This run uses the IHP SG13G2 PDK with a modified .lib file. The gates' delay, capacitance and power values were changed, so the results differ from those of the original IHP SG13G2. The other PDK files (.lef, .gds, wire RC) are unchanged.

$ cat src/rtl/mips_pkg.sv
// mips_pkg: MIPS instruction-field types shared by the fetch queue and the decoder.
//   opcode_t / funct_t  : 6-bit opcode and function-code types
//   *_MSB / *_LSB       : bit positions of every MIPS field in a 32-bit word
//   instr_fields_t      : packed struct of all fields, including the overlapping
//                         I-type imm16 and J-type target26 views
package mips_pkg;

    typedef logic [5:0] opcode_t;
    typedef logic [5:0] funct_t;

    localparam int OPC_MSB   = 31;
    localparam int OPC_LSB   = 26;
    localparam int RS_MSB    = 25;
    localparam int RS_LSB    = 21;
    localparam int RT_MSB    = 20;
    localparam int RT_LSB    = 16;
    localparam int RD_MSB    = 15;
    localparam int RD_LSB    = 11;
    localparam int SHAMT_MSB = 10;
    localparam int SHAMT_LSB = 6;
    localparam int FUNCT_MSB = 5;
    localparam int FUNCT_LSB = 0;
    localparam int IMM_MSB   = 15;
    localparam int IMM_LSB   = 0;
    localparam int TGT_MSB   = 25;
    localparam int TGT_LSB   = 0;

    typedef struct packed {
        opcode_t     opcode;
        logic [4:0]  rs;
        logic [4:0]  rt;
        logic [4:0]  rd;
        logic [4:0]  shamt;
        funct_t      funct;
        logic [15:0] imm16;
        logic [25:0] target26;
    } instr_fields_t;

endpackage

$ cat src/rtl/instr_fields.sv
// instr_fields: purely combinational split of a 32-bit MIPS word into its fields.
//   i_word   : instruction word
//   o_fields : all fields (R, I and J views) as instr_fields_t
module instr_fields
    import mips_pkg::*;
(
    input  logic [31:0]   i_word,
    output instr_fields_t o_fields
);

    always_comb begin
        o_fields          = '0;
        o_fields.opcode   = i_word[OPC_MSB:OPC_LSB];
        o_fields.rs       = i_word[RS_MSB:RS_LSB];
        o_fields.rt       = i_word[RT_MSB:RT_LSB];
        o_fields.rd       = i_word[RD_MSB:RD_LSB];
        o_fields.shamt    = i_word[SHAMT_MSB:SHAMT_LSB];
        o_fields.funct    = i_word[FUNCT_MSB:FUNCT_LSB];
        o_fields.imm16    = i_word[IMM_MSB:IMM_LSB];
        o_fields.target26 = i_word[TGT_MSB:TGT_LSB];
    end

endmodule

$ cat src/rtl/ir_buffer.sv
// ir_buffer: instruction register / fetch queue between the instruction bus and decode.
//   req_issue / can_issue          : fetch-side credit (count + live reads < DEPTH)
//   mem_readdata/mem_readdatavalid : in-order bus read responses
//   flush                          : drop queue and every read in flight before it
//   out_valid/out_ready            : head-of-queue handshake to decode
//   instr_word + field outputs     : head word and its pre-split MIPS fields
//   count                          : entries held
//   overflow_err                   : sticky, push while full or unexpected response
module ir_buffer
    import mips_pkg::*;
#(
    parameter int DEPTH = 4,
    parameter int CNT_W = $clog2(DEPTH + 1)
) (
    input  logic             clk,
    input  logic             reset,
    input  logic             req_issue,
    output logic             can_issue,
    input  logic [31:0]      mem_readdata,
    input  logic             mem_readdatavalid,
    input  logic             flush,
    output logic             out_valid,
    input  logic             out_ready,
    output logic [31:0]      instr_word,
    output logic [5:0]       opcode,
    output logic [4:0]       rs,
    output logic [4:0]       rt,
    output logic [4:0]       rd,
    output logic [4:0]       shamt,
    output logic [5:0]       funct,
    output logic [15:0]      imm16,
    output logic [25:0]      target26,
    output logic [CNT_W-1:0] count,
    output logic             overflow_err
);

    localparam int PTR_W  = $clog2(DEPTH);
    // Stale reads can pile up across several flushes while new live reads are
    // being issued, so the discard counter gets headroom beyond DEPTH.
    localparam int DISC_W = CNT_W + 2;

    logic [31:0]       r_mem [DEPTH];
    logic [PTR_W-1:0]  r_rd_ptr;
    logic [PTR_W-1:0]  r_wr_ptr;
    logic [CNT_W-1:0]  r_count;
    logic [CNT_W-1:0]  r_outs;
    logic [DISC_W-1:0] r_disc;
    logic              r_ovf;

    logic              w_full;
    logic              w_pop;
    logic              w_push;
    logic              w_rdv_drop;
    logic              w_rdv_live;
    logic              w_rdv_err;
    logic              w_full_err;
    logic [CNT_W:0]    w_occ;
    logic [DISC_W-1:0] w_disc_flush;
    instr_fields_t     w_fields;

    assign w_full     = (r_count == CNT_W'(DEPTH));
    assign out_valid  = (r_count != '0);
    assign w_pop      = !flush && out_valid && out_ready;

    // Responses retire stale reads first: everything older than a flush
    // arrives before anything issued after it.
    assign w_rdv_drop = mem_readdatavalid && (r_disc != '0);
    assign w_rdv_live = mem_readdatavalid && (r_disc == '0) && (r_outs != '0);
    assign w_rdv_err  = mem_readdatavalid && (r_disc == '0) && (r_outs == '0);

    assign w_push     = !flush && w_rdv_live && (!w_full || w_pop);
    assign w_full_err = !flush && w_rdv_live && w_full && !w_pop;

    // On flush every live read turns stale; a response landing this cycle
    // retires one of them (live or stale alike, its data is dropped).
    assign w_disc_flush = r_disc + DISC_W'(r_outs)
                        - DISC_W'(mem_readdatavalid && !w_rdv_err);

    assign w_occ     = {1'b0, r_count} + {1'b0, r_outs};
    assign can_issue = (w_occ < (CNT_W + 1)'(DEPTH));

    always_ff @(posedge clk) begin
        if (reset) begin
            for (int i = 0; i < DEPTH; i++) r_mem[i] <= '0;
            r_rd_ptr <= '0;
            r_wr_ptr <= '0;
            r_count  <= '0;
            r_outs   <= '0;
            r_disc   <= '0;
            r_ovf    <= 1'b0;
        end else begin
            if (w_push) begin
                r_mem[r_wr_ptr] <= mem_readdata;
                r_wr_ptr        <= r_wr_ptr + 1'b1;
            end
            if (flush) begin
                r_rd_ptr <= r_wr_ptr;
                r_count  <= '0;
                r_outs   <= CNT_W'(req_issue);
                r_disc   <= w_disc_flush;
            end else begin
                if (w_pop) r_rd_ptr <= r_rd_ptr + 1'b1;
                r_count <= r_count + CNT_W'(w_push) - CNT_W'(w_pop);
                r_outs  <= r_outs + CNT_W'(req_issue) - CNT_W'(w_rdv_live);
                r_disc  <= r_disc - DISC_W'(w_rdv_drop);
            end
            if (w_rdv_err || w_full_err) r_ovf <= 1'b1;
        end
    end

    assign instr_word   = r_mem[r_rd_ptr];
    assign count        = r_count;
    assign overflow_err = r_ovf;

    instr_fields u_fields (
        .i_word   (instr_word),
        .o_fields (w_fields)
    );

    assign opcode   = w_fields.opcode;
    assign rs       = w_fields.rs;
    assign rt       = w_fields.rt;
    assign rd       = w_fields.rd;
    assign shamt    = w_fields.shamt;
    assign funct    = w_fields.funct;
    assign imm16    = w_fields.imm16;
    assign target26 = w_fields.target26;

endmodule

$ cat config.mk
export PLATFORM = ihp-sg13g2
export DESIGN_NAME = ir_buffer
export DESIGN_NICKNAME = d
export VERILOG_FILES = /design/src/rtl/mips_pkg.sv /design/src/rtl/instr_fields.sv /design/src/rtl/ir_buffer.sv
export SDC_FILE = /design/constraint.sdc
export NUM_CORES = 1
export LEC_CHECK = 0
export ABC_AREA = 1
export ABC_CLOCK_PERIOD_IN_PS = 800
export BUFFER_PORTS_ARGS = -buffer_cell sg13g2_buf_4
export CORE_ASPECT_RATIO = 0.5
export CORE_UTILIZATION = 45
export DETAILED_ROUTE_END_ITERATION = 10
export GPL_ROUTABILITY_DRIVEN = 0
export HOLD_SLACK_MARGIN = 0.06
export LIB_FILES = /design/modified/sg13g2_stdcell_typ_1p20V_25C.lib
export PLACE_DENSITY = 0.68
export SLEW_MARGIN = 30
export SYNTH_ARGS = -nofsm -noshare
export SYNTH_HDL_FRONTEND = slang
export SYNTH_SLANG_ARGS = --single-unit
$ cat constraint.sdc
create_clock -name clk -period 0.8 [get_ports clk]
set_input_delay 0.04 -clock clk [delete_from_list [all_inputs] [get_ports clk]]
set_output_delay 0.04 -clock clk [all_outputs]
set_load 0.005 [all_outputs]
$ cat ihp-sg13g2_excerpts/config.mk
# Some lines of ihp-sg13g2/config.mk
# The design's config.mk overrides what is set with ?=.
export DONT_USE_CELLS += \
sg13g2_lgcp_1 \
sg13g2_sighold \
sg13g2_slgcp_1 \
sg13g2_dfrbp_2
export IO_PLACER_V ?= Metal2
export IO_PLACER_H ?= Metal3
export CORE_MARGIN ?= 17.5
export PLACE_DENSITY ?= 0.65
export MIN_ROUTING_LAYER    ?= Metal2
export MAX_ROUTING_LAYER    ?= Metal5
$ cat ihp-sg13g2_excerpts/tech.lef
# Some lines of ihp-sg13g2/lef/sg13g2_tech.lef
LAYER Metal1
  TYPE ROUTING ;
  DIRECTION HORIZONTAL ;
  PITCH 0.42 ;
  WIDTH 0.16 ;
END Metal1
LAYER Metal2
  TYPE ROUTING ;
  DIRECTION VERTICAL ;
  PITCH 0.48 ;
  WIDTH 0.20 ;
END Metal2
LAYER Metal3
  TYPE ROUTING ;
  DIRECTION HORIZONTAL ;
  PITCH 0.42 ;
  WIDTH 0.20 ;
END Metal3
LAYER Metal4
  TYPE ROUTING ;
  DIRECTION VERTICAL ;
  PITCH 0.48 ;
  WIDTH 0.20 ;
END Metal4
LAYER Metal5
  TYPE ROUTING ;
  DIRECTION HORIZONTAL ;
  PITCH 0.42 ;
  WIDTH 0.20 ;
END Metal5
# Some lines of ihp-sg13g2/lef/sg13g2_stdcell.lef
SITE CoreSite
  CLASS CORE ;
  SIZE 0.48 BY 3.78 ;
END CoreSite
$ cat ihp-sg13g2_excerpts/setRC.tcl
# Some lines of ihp-sg13g2/setRC.tcl
# Resistance in kohm and capacitance in pF, per um of wire. Final timing uses extracted values instead.
set_layer_rc -layer Metal2 -resistance 2.53519E-03 -capacitance 1.69121E-04
set_layer_rc -layer Metal3 -resistance 1.54329E-03 -capacitance 1.82832E-04
set_layer_rc -layer Metal4 -resistance 6.31424E-04 -capacitance 1.66454E-04
set_layer_rc -layer Metal5 -resistance 6.84051E-04 -capacitance 8.57431E-05
set_wire_rc -signal -resistance 2.07259E-03 -capacitance 1.73072E-04
set_wire_rc -clock -resistance 2.48603E-03 -capacitance 1.44812E-04
$ cat ihp-sg13g2_excerpts/modified/cells.lib
/* modified .lib: these are not the original PDK's values */
/* Excerpt of the modified library that the flow read. It holds, for a selection of cell families,
   the type with the most instances after synthesis. Some cells of the worst setup path after
   synthesis are included. Some of that path's arcs have their delay table, with only the index
   points near the path's slews and loads. Where several tables fit an arc's edges, the slowest sets
   its delay; tables that set no delay on this path are left out. Further tables are examples, with
   their first few index points only. Everything else is left out. */
/* /design/modified/sg13g2_stdcell_typ_1p20V_25C.lib (modified) */
library (sg13g2_stdcell_typ_1p20V_25C) {
  delay_model : table_lookup;
  capacitive_load_unit (1,pf);
  leakage_power_unit : "1pW";
  time_unit : "1ns";
  voltage_unit : "1V";
  nom_voltage : 1.2;
  power_lut_template (POWER_7x7ds1) {
    variable_1 : input_transition_time;
    variable_2 : total_output_net_capacitance;
  }
  lu_table_template (TIMING_DELAY_7x7ds1) {
    variable_1 : input_net_transition;
    variable_2 : total_output_net_capacitance;
  }
  power_lut_template (passive_POWER_7x1ds1) {
    variable_1 : input_transition_time;
  }
  cell (sg13g2_a21oi_1) {
    area : 9.072;
    cell_leakage_power : 60.6728;
    pin (Y) {
      direction : "output";
      function : "!((A1*A2)+B1)";
      max_capacitance : 0.3;
      timing () {
        related_pin : "A1";
        timing_sense : negative_unate;
        timing_type : combinational;
        cell_rise (TIMING_DELAY_7x7ds1) {
          index_1 ("0.0186, 0.0966");
          index_2 ("0.001, 0.0234");
          values ( \
            "0.0243933, 0.0929256", \
            "0.0377769, 0.109804" \
          );
        }
      }
    }
    pin (A1) {
      direction : "input";
      capacitance : 0.00364684;
    }
    pin (A2) {
      direction : "input";
      capacitance : 0.00368988;
    }
    pin (B1) {
      direction : "input";
      capacitance : 0.00348273;
    }
  }
  cell (sg13g2_and2_1) {
    area : 9.072;
    cell_leakage_power : 92.1987;
    pin (X) {
      direction : "output";
      function : "(A*B)";
      max_capacitance : 0.3;
      timing () {
        related_pin : "A";
        timing_sense : positive_unate;
        timing_type : combinational;
        cell_fall (TIMING_DELAY_7x7ds1) {
          index_1 ("0.0186, 0.0966, 0.174");
          index_2 ("0.001, 0.0234");
          values ( \
            "0.0304455, 0.0606409", \
            "0.0485663, 0.0795145", \
            "0.0598606, 0.0916742" \
          );
        }
      }
    }
    pin (A) {
      direction : "input";
      capacitance : 0.00272054;
    }
    pin (B) {
      direction : "input";
      capacitance : 0.00271365;
    }
  }
  cell (sg13g2_buf_1) {
    area : 7.2576;
    cell_leakage_power : 69.4997;
    pin (X) {
      direction : "output";
      function : "A";
      max_capacitance : 0.3;
    }
    pin (A) {
      direction : "input";
      capacitance : 0.00201442;
    }
  }
  cell (sg13g2_buf_4) {
    area : 14.5152;
    pin (X) {
      direction : "output";
      function : "A";
      max_capacitance : 1.2;
      timing () {
        related_pin : "A";
        timing_sense : positive_unate;
        timing_type : combinational;
        cell_fall (TIMING_DELAY_7x7ds1) {
          index_1 ("0.0186, 0.0966");
          index_2 ("0.001, 0.0936");
          values ( \
            "0.0430868, 0.0873857", \
            "0.0688931, 0.113888" \
          );
        }
      }
    }
    pin (A) {
      direction : "input";
      capacitance : 0.00329491;
    }
  }
  cell (sg13g2_dfrbpq_1) {
    area : 48.9888;
    cell_leakage_power : 245.048;
    pin (Q) {
      direction : "output";
      function : "IQ";
      max_capacitance : 0.3;
      timing () {
        related_pin : "CLK";
        timing_sense : non_unate;
        timing_type : rising_edge;
        cell_fall (TIMING_DELAY_7x7ds1) {
          index_1 ("0.0186, 0.0966");
          index_2 ("0.001, 0.0234, 0.039");
          values ( \
            "0.0802282, 0.108741, 0.12674", \
            "0.0997849, 0.128364, 0.146434" \
          );
        }
      }
    }
    pin (CLK) {
      direction : "input";
      capacitance : 0.00254811;
      internal_power () {
        rise_power (passive_POWER_7x1ds1) {
          index_1 ("0.0186, 0.0966");
          values ( \
            "0.0177853, 0.0171634" \
          );
        }
      }
    }
    pin (D) {
      direction : "input";
      capacitance : 0.00130605;
    }
    pin (RESET_B) {
      direction : "input";
      capacitance : 0.00467973;
    }
    ff (IQ,IQN) {
      clear : "RESET_B'";
      clocked_on : "CLK";
      next_state : "D";
    }
  }
  cell (sg13g2_inv_1) {
    area : 5.4432;
    cell_leakage_power : 31.5016;
    pin (Y) {
      direction : "output";
      function : "!(A)";
      max_capacitance : 0.3;
    }
    pin (A) {
      direction : "input";
      capacitance : 0.00306817;
    }
  }
  cell (sg13g2_inv_4) {
    area : 10.8864;
    pin (Y) {
      direction : "output";
      function : "!(A)";
      max_capacitance : 1.2;
      timing () {
        related_pin : "A";
        timing_sense : negative_unate;
        timing_type : combinational;
        cell_rise (TIMING_DELAY_7x7ds1) {
          index_1 ("0.0186, 0.0966");
          index_2 ("0.001, 0.0936, 0.156");
          values ( \
            "0.0118641, 0.0599308, 0.0907494", \
            "0.0220569, 0.090045, 0.122056" \
          );
        }
      }
    }
    pin (A) {
      direction : "input";
      capacitance : 0.0120066;
    }
  }
  cell (sg13g2_nand2_1) {
    area : 7.2576;
    cell_leakage_power : 60.9342;
    pin (Y) {
      direction : "output";
      function : "!(A*B)";
      max_capacitance : 0.3;
      internal_power () {
        related_pin : "B";
        rise_power (POWER_7x7ds1) {
          index_1 ("0.0186, 0.0966, 0.174");
          index_2 ("0.001, 0.0234, 0.039");
          values ( \
            "0.00241687, 0.00259967, 0.00256909", \
            "0.00222786, 0.00243101, 0.00243744", \
            "0.002372, 0.0023546, 0.00240058" \
          );
        }
      }
    }
    pin (A) {
      direction : "input";
      capacitance : 0.00251076;
    }
    pin (B) {
      direction : "input";
      capacitance : 0.00259096;
    }
  }
  cell (sg13g2_nand2_2) {
    area : 10.8864;
    pin (Y) {
      direction : "output";
      function : "!(A*B)";
      max_capacitance : 0.6;
      timing () {
        related_pin : "A";
        timing_sense : negative_unate;
        timing_type : combinational;
        cell_fall (TIMING_DELAY_7x7ds1) {
          index_1 ("0.0186, 0.0966");
          index_2 ("0.001, 0.0468, 0.078");
          values ( \
            "0.0144347, 0.0668132, 0.101392", \
            "0.0253054, 0.0883402, 0.123339" \
          );
        }
      }
    }
    pin (A) {
      direction : "input";
      capacitance : 0.00486471;
    }
    pin (B) {
      direction : "input";
      capacitance : 0.00497042;
    }
  }
  cell (sg13g2_nor2_1) {
    area : 7.2576;
    cell_leakage_power : 58.0465;
    pin (Y) {
      direction : "output";
      function : "!(A+B)";
      max_capacitance : 0.3;
    }
    pin (A) {
      direction : "input";
      capacitance : 0.00294946;
    }
    pin (B) {
      direction : "input";
      capacitance : 0.00283149;
    }
  }
  cell (sg13g2_nor2b_2) {
    area : 12.7008;
    pin (Y) {
      direction : "output";
      function : "!(A+!B_N)";
      max_capacitance : 0.6;
      timing () {
        related_pin : "A";
        timing_sense : negative_unate;
        timing_type : combinational;
        cell_rise (TIMING_DELAY_7x7ds1) {
          index_1 ("0.0186, 0.0966, 0.174");
          index_2 ("0.001, 0.0468, 0.078");
          values ( \
            "0.0172043, 0.0934741, 0.143972", \
            "0.028731, 0.113256, 0.163832", \
            "0.0345538, 0.13206, 0.183357" \
          );
        }
      }
    }
    pin (A) {
      direction : "input";
      capacitance : 0.0055015;
    }
    pin (B_N) {
      direction : "input";
      capacitance : 0.00260006;
    }
  }
  cell (sg13g2_o21ai_1) {
    area : 9.072;
    cell_leakage_power : 44.324;
    pin (Y) {
      direction : "output";
      function : "!((A1+A2)*B1)";
      max_capacitance : 0.3;
      timing () {
        related_pin : "B1";
        timing_sense : negative_unate;
        timing_type : combinational;
        when : "(!A1 * A2)";
        cell_fall (TIMING_DELAY_7x7ds1) {
          index_1 ("0.0186, 0.0966, 0.174");
          index_2 ("0.001, 0.0234");
          values ( \
            "0.0277846, 0.114133", \
            "0.0467, 0.150064", \
            "0.0567444, 0.180779" \
          );
        }
      }
      internal_power () {
        related_pin : "B1";
        rise_power (POWER_7x7ds1) {
          index_1 ("0.0186, 0.0966");
          index_2 ("0.001, 0.0234");
          values ( \
            "0.00252016, 0.0032844", \
            "0.00229194, 0.00293317" \
          );
        }
      }
    }
    pin (A1) {
      direction : "input";
      capacitance : 0.00306811;
    }
    pin (A2) {
      direction : "input";
      capacitance : 0.00303995;
    }
    pin (B1) {
      direction : "input";
      capacitance : 0.00292076;
    }
  }
  cell (sg13g2_tiehi) {
    area : 7.2576;
    cell_leakage_power : 29.033;
    pin (L_HI) {
      direction : "output";
      function : "1";
    }
  }
  cell (sg13g2_xnor2_1) {
    area : 14.5152;
    cell_leakage_power : 144.128;
    pin (Y) {
      direction : "output";
      function : "!(A^B)";
      max_capacitance : 0.3;
      timing () {
        related_pin : "A";
        timing_sense : non_unate;
        timing_type : combinational;
        cell_rise (TIMING_DELAY_7x7ds1) {
          index_1 ("0.0186, 0.0966, 0.174");
          index_2 ("0.001, 0.0234, 0.039");
          values ( \
            "0.028286, 0.0969358, 0.1437", \
            "0.0426077, 0.113663, 0.160617", \
            "0.0515045, 0.128111, 0.17547" \
          );
        }
      }
    }
    pin (A) {
      direction : "input";
      capacitance : 0.00640884;
    }
    pin (B) {
      direction : "input";
      capacitance : 0.00580067;
    }
  }
}
The following results are with the modified .lib, not the original.
**After elaboration in Yosys (flattened, before gate mapping)**

Memories as Yosys holds them, arrays and structs flattened. A register that Yosys moved wholly into a read port is not among the register bits.
Cells that the tools add are included.

- Register bits after elaboration: 16
- Memory bits (writable): 128
- Input bits: 38
- Memories: 1

- Add/subtract/negate cells: 10
- $lt $le $gt $ge: 1
- Eq/ne operators: 1
- Multiplexer cells: 14
- Reduce and logical (&&, ||, !) cells: 25

Memories:

| memory | words | bits a word | rd ports | clocked after memory_dff | write ports | RTL line | RTL |
|---|---|---|---|---|---|---|---|
| r_mem | 4 | 32 | 1 | 1 | 4 | ir_buffer.sv:42 | `logic [31:0] r_mem [DEPTH];` |

Operator list:

| cell | number |
|---|---|
| $mux 32 | 1 |
| $reduce_or 32->1 | 1 |
| $logic_and 1x1->1 | 11 |
| $mux 2 | 5 |
| $sub 5x1->5 | 2 |
| $mux 1 | 7 |
| $add 3x1->3 | 2 |
| $reduce_bool 3->1 | 2 |
| $sub 3x1->3 | 2 |
| $add 5x3->5 | 1 |
| $logic_not 5->1 | 1 |
| $mux 5 | 1 |
| $reduce_bool 5->1 | 1 |
| $add 2x1->2 const B | 2 |
| $add 3x3->4 | 1 |
| $logic_not 1->1 | 4 |
| $lt 4x3->1 const B | 1 |
| $eq 3x3->1 const B | 1 |
| $logic_not 3->1 | 1 |
| $logic_or 1x1->1 | 2 |
| $reduce_bool 2->1 | 1 |
| $reduce_or 2->1 | 1 |

**Logic depth before layout (Yosys ltp)**

- Depth after elaboration: 10
- Gate-level depth with buffers: 17
- Gate-level depth less buffers: 16

**Modules after synthesis**

A second synthesis with hierarchy kept.

- Cell total of the unflattened synthesis: 885
- Area total of the unflattened synthesis: 13505.2 um2

By module, submodules not included:

| module | times used | cells each | area an instance (um2) | sequential area each (um2) |
|---|---|---|---|---|
| ir_buffer | 1 | 811 | 12968.1 | 7152.4 |
| instr_fields | 1 | 74 | 537.1 | 0.0 |

**Worst setup path before layout**

OpenSTA, ideal clock, no wires.

- Path type: reg-to-reg
- Start point: register r_disc[3]
- End point: memory r_mem[1][25]
- Setup time: 0.063 ns
- Data arrival time: 0.650 ns
- Data required time: 0.737 ns
- Slack: 0.087 ns
- Cell stages (with the launch flop): 16
- Path buffers: 4
- Cell sequence: dfrbpq_1 buf_8 nor2_2 nor2b_2 nand2_2 nor2b_2 and2_1 nand2_2 inv_4 nand3_1 buf_4 and2_1 buf_4 buf_8 nand2_1 o21ai_1

RTL lines:

| item | RTL line | RTL |
|---|---|---|
| from (decl) | ir_buffer.sv:47 | `logic [DISC_W-1:0] r_disc;` |
| from (signal assigned) | ir_buffer.sv:100 | `r_disc <= w_disc_flush;` |
| from (signal assigned) | ir_buffer.sv:105 | `r_disc <= r_disc - DISC_W'(w_rdv_drop);` |
| to (decl) | ir_buffer.sv:42 |  |

**The excerpt's cells in the synthesized netlist**

Cells by type:

| cell | number | area of all instances (um2) |
|---|---|---|
| nand2_1 | 185 | 1342.7 |
| dfrbpq_1 | 146 | 7152.4 |
| o21ai_1 | 137 | 1242.9 |
| buf_1 | 105 | 762.0 |
| a21oi_1 | 76 | 689.5 |
| nor2_1 | 24 | 174.2 |
| inv_1 | 23 | 125.2 |
| buf_4 | 16 | 232.2 |
| xnor2_1 | 9 | 130.6 |
| and2_1 | 7 | 63.5 |
| nand2_2 | 3 | 32.7 |
| nor2b_2 | 2 | 25.4 |
| inv_4 | 1 | 10.9 |
| tiehi | 1 | 7.3 |
| other types (13) | 150 | 1519.3 |
| all cells | 885 | 13510.6 |

**Slew, load and delay along the worst setup path after synthesis**

OpenSTA, ideal clock, no wires.

- Path type: reg-to-reg
- Launch clock arrival: 0.0000 ns

Arc by arc:

| cell | arc | edges | input transition (ns) | fanout | load (pF) | cell delay (ns) |
|---|---|---|---|---|---|---|
| dfrbpq_1 | CLK to Q | rise to fall | 0.0000 | 1 | 0.0075 | 0.0838 |
| buf_8 | A to X | fall to fall | 0.0172 | 5 | 0.0245 | 0.0488 |
| nor2_2 | A to Y | fall to rise | 0.0170 | 2 | 0.0052 | 0.0288 |
| nor2b_2 | B_N to Y | rise to rise | 0.0228 | 2 | 0.0075 | 0.0559 |
| nand2_2 | A to Y | rise to fall | 0.0279 | 2 | 0.0084 | 0.0244 |
| nor2b_2 | A to Y | fall to rise | 0.0202 | 5 | 0.0143 | 0.0397 |
| and2_1 | B to X | rise to rise | 0.0432 | 2 | 0.0077 | 0.0546 |
| nand2_2 | A to Y | rise to fall | 0.0242 | 1 | 0.0118 | 0.0278 |
| inv_4 | A to Y | fall to rise | 0.0265 | 8 | 0.0198 | 0.0231 |
| nand3_1 | A to Y | rise to fall | 0.0206 | 1 | 0.0032 | 0.0300 |
| buf_4 | A to X | fall to fall | 0.0270 | 6 | 0.0156 | 0.0528 |
| and2_1 | A to X | fall to fall | 0.0188 | 1 | 0.0032 | 0.0334 |
| buf_4 | A to X | fall to fall | 0.0119 | 5 | 0.0274 | 0.0535 |
| buf_8 | A to X | fall to fall | 0.0244 | 10 | 0.0247 | 0.0512 |
| nand2_1 | A to Y | fall to rise | 0.0173 | 1 | 0.0030 | 0.0146 |
| o21ai_1 | B1 to Y | rise to fall | 0.0129 | 1 | 0.0013 | 0.0276 |

- Data arrival time: 0.6499 ns
- Data required time: 0.7370 ns
- Slack: 0.0872 ns

The following results are with the modified .lib, not the original.
==> metrics.csv <==
metric,value,unit
Final Hold Fails,0,
WP data arrival,0.72,ns
Mean Syn Cell Area,15.3,um2
total wire length,31000,um
NumNets Final,1306,
"most common cell after layout, fill and taps aside",buf_4,
Metal2 Usage GRT,23.3,%
initial antenna violation count,0,
pins over their fanout limit,1,
"Most Used Layer, Global Route",Metal2,
Detailed Place HPWL,22700,um
P_sw,3.45,mW
Avg WL per Cell,24.2,um
unrepaired setup endpoints after global routing,yes,
crit-path cells,buf_8 > buf_2 > a21oi_2 > a22oi_1 > buf_4,
clock share of power,33.3,%
total power,27.2,mW
layout cell share with drive strength beyond 1,27.9,%
Worst-Skew Late Latency,0.23,ns
CTS buffer count,49,
"flops & latches, synth",146,
CTS tree,built,
routed vias,6982,
Flop pwr share,60.1,%
sequential-to-total area share from yosys stat,52.9,%
mapped cell area,13500,um2
starting density of the core,45.7,%
violated checks,fanout limit,
DR iter-0 viols,327,
clock transition at the registers of the reported paths,0.02,ns
"delay-heaviest family, CP",buffers and inverters,
max_slew headroom,94.0,%
skew final,0.00627,ns
fin crit share,95.5,%
WL Metal3,12500,um
Logic pwr share,6.7,%
Metal4 GRT Util,0.111,%
Tapcell Cnt,0,
hold_sp,overflow_err,
WS Path Type,register to primary output,
Critical Path End Type,primary output,
DRC viols,0,
outcome,"finished, violations left",
peak supply drop,0.0331,V
fmax,1310,MHz
Worst Hold Class,register to register,
Routed Antenna Nets,0,
Port Buffers,149,
min cycle time layout,0.764,ns
Core Area,29600,um2
Sw Ratio,12.7,%
global-route Metal3 utilization,13.5,%
Slew @ Worst Pin,0.149,ns
delay of the slowest critical-path stage,0.14,ns
cell count after synthesis,885,
LEAKAGE,415,nW
Ports,150,
number of global-route vias before repair,7007,
H-Tree Level Count,5,
First-pass DRT Iterations,5,
GRT Overall Usage,8.93,%
Startpoint Class,register,
largest net degree at the start of global routing,17,
cell area power density,1370,nW/um2
clock sinks,146,
routed length on Metal4,1220,um
# Max-Cap Violations,0,
r2r startpoint,r_outs[2],
most common flop cell mapped by yosys,dfrbpq_1,
die area,44100,um2
Die Y,158,um
Setup WS post-layout,0.0357,ns
worst slack at placement,0.00584,ns
ant diodes,0,
area grow syn2layout,47.1,%
Yosys warnings,1,
Chip Width,280,um
Yosys cell types,27,
"critical path fanouts, max",7,
setup violators final,0,
Metal2 WL,17200,um
GR Overflow Total,0,
WP buf/inv,3,
Root Driver,buf_8,
num rows,32,
first-pass GRT wire length,46500,um
worst endpoint required time,0.76,ns
Max Slew Vio Count,0,
slowest CP cell,dfrbpq_2,
CTS max path bufs,3,
Pint,23.7,mW
vias per inst,5.45,
"commonest non-fill, non-tap cells in the layout","160 x buf_4, 154 x nand2_1, 146 x tiehi, 140 x dfrbpq_1, 137 x o21ai_1",
-- worst min-delay path: cells and delay by family (launching register included) --
family           cells  cell delay [ns]
AND/OR/NAND/NOR      1             0.01
flip-flops           1             0.09
AO/OA/AOI/OAI        1             0.02
-- cell usage after synthesis, types with 2 or more instances --
library cell	number	area, um2
nand2_1	185	1340
dfrbpq_1	146	7150
o21ai_1	137	1240
buf_1	105	762
nand3_1	77	699
a21oi_1	76	689
a22oi_1	32	347
nor2_1	24	174
inv_1	23	125
buf_4	16	232
buf_2	15	136
xnor2_1	9	131
and2_1	7	63.5
nor3_1	5	45.4
buf_8	4	94.3
nand2b_1	4	36.3
xor2_1	4	58.1
nand2_2	3	32.7
a221oi_1	2	29.0
nor2_2	2	21.8
nor2b_1	2	18.1
nor2b_2	2	25.4
-- power groups by stage --
stage	Combinational (mW)	Clock, mW	Sequential (mW)
5_1_grt	2.00	9.43	16.3
4_1_cts	1.62	9.04	16.3
3_3_place_gp	1.43	0	16.4
2_1_floorplan	1.11	0	16.4
6_report	1.81	9.04	16.3
3_5_place_dp	1.47	0	16.4
-- flip-flops by register name (all words and copies together), names as in the netlist, named ones only --
| signal | flops |
|---|---|
| r_wr_ptr | 2 |
| r_mem | 128 |
| r_rd_ptr | 2 |
| count | 3 |
| overflow_err | 1 |
| r_disc | 5 |
| r_outs | 3 |
-- layout make-up --
cell class / instances / area [um2]
fill: 1386 / 9670
tie: 146 / 1060
timing repair buffer: 327 / 4670
clock buffer: 63 / 1630
inverter: 25 / 165
sequential: 146 / 7160
multi-input combinational: 573 / 5190
-- kinds of logic (layout without fill, tap and decap cells) --
group / after synthesis / in the layout / synth area share (%)
flip-flops: 146 / 146 / 52.9
buffers and inverters: 165 / 415 / 10.1
XOR/XNOR: 13 / 13 / 1.40
AND/OR/NAND/NOR: 312 / 312 / 18.3
AO/OA/AOI/OAI: 248 / 248 / 17.2
other: 1 / 146 / 0.0537
-- per-layer routing --
layer,up-vias,part of all wire [%]
Metal1,3670,-
Metal2,3124,56
Metal3,188,40
Metal4,0,3.9
Metal5,-,0
-- timing repair --
item / 4_1_cts / 5_1_grt
pin swaps: 5 / 32
hold buffers: 38 / 0
setup buffers: 2 / 28
endpoints found under the hold margin: 145 / 0
setup endpoints to repair: 109 / 204
gates resized for setup: 21 / 143
-- metrics by stage --
step	hold WS, ns	area (um2)	util (%)	instances	setup TNS [ns]
finish	0.142	19900	67.3	1280	0
floorplan	0.104	14600	-	1030	0
global placement	0.140	16500	55.8	1152	0
detailed placement	0.144	16500	55.8	1152	0
CTS	0.146	18800	63.8	1255	0
global route	0.159	19900	67.3	1280	-1.17
-- worst paths after layout --
path,to,slack [ns],depth (start not counted)
worst max register to register,r_disc[0],0.04,8
worst min-delay path,overflow_err,0.14,2
worst min register to register,overflow_err,0.14,2
worst max-delay path,rd[1],0.04,5
Note: power is estimated with default switching activity, not from simulation.
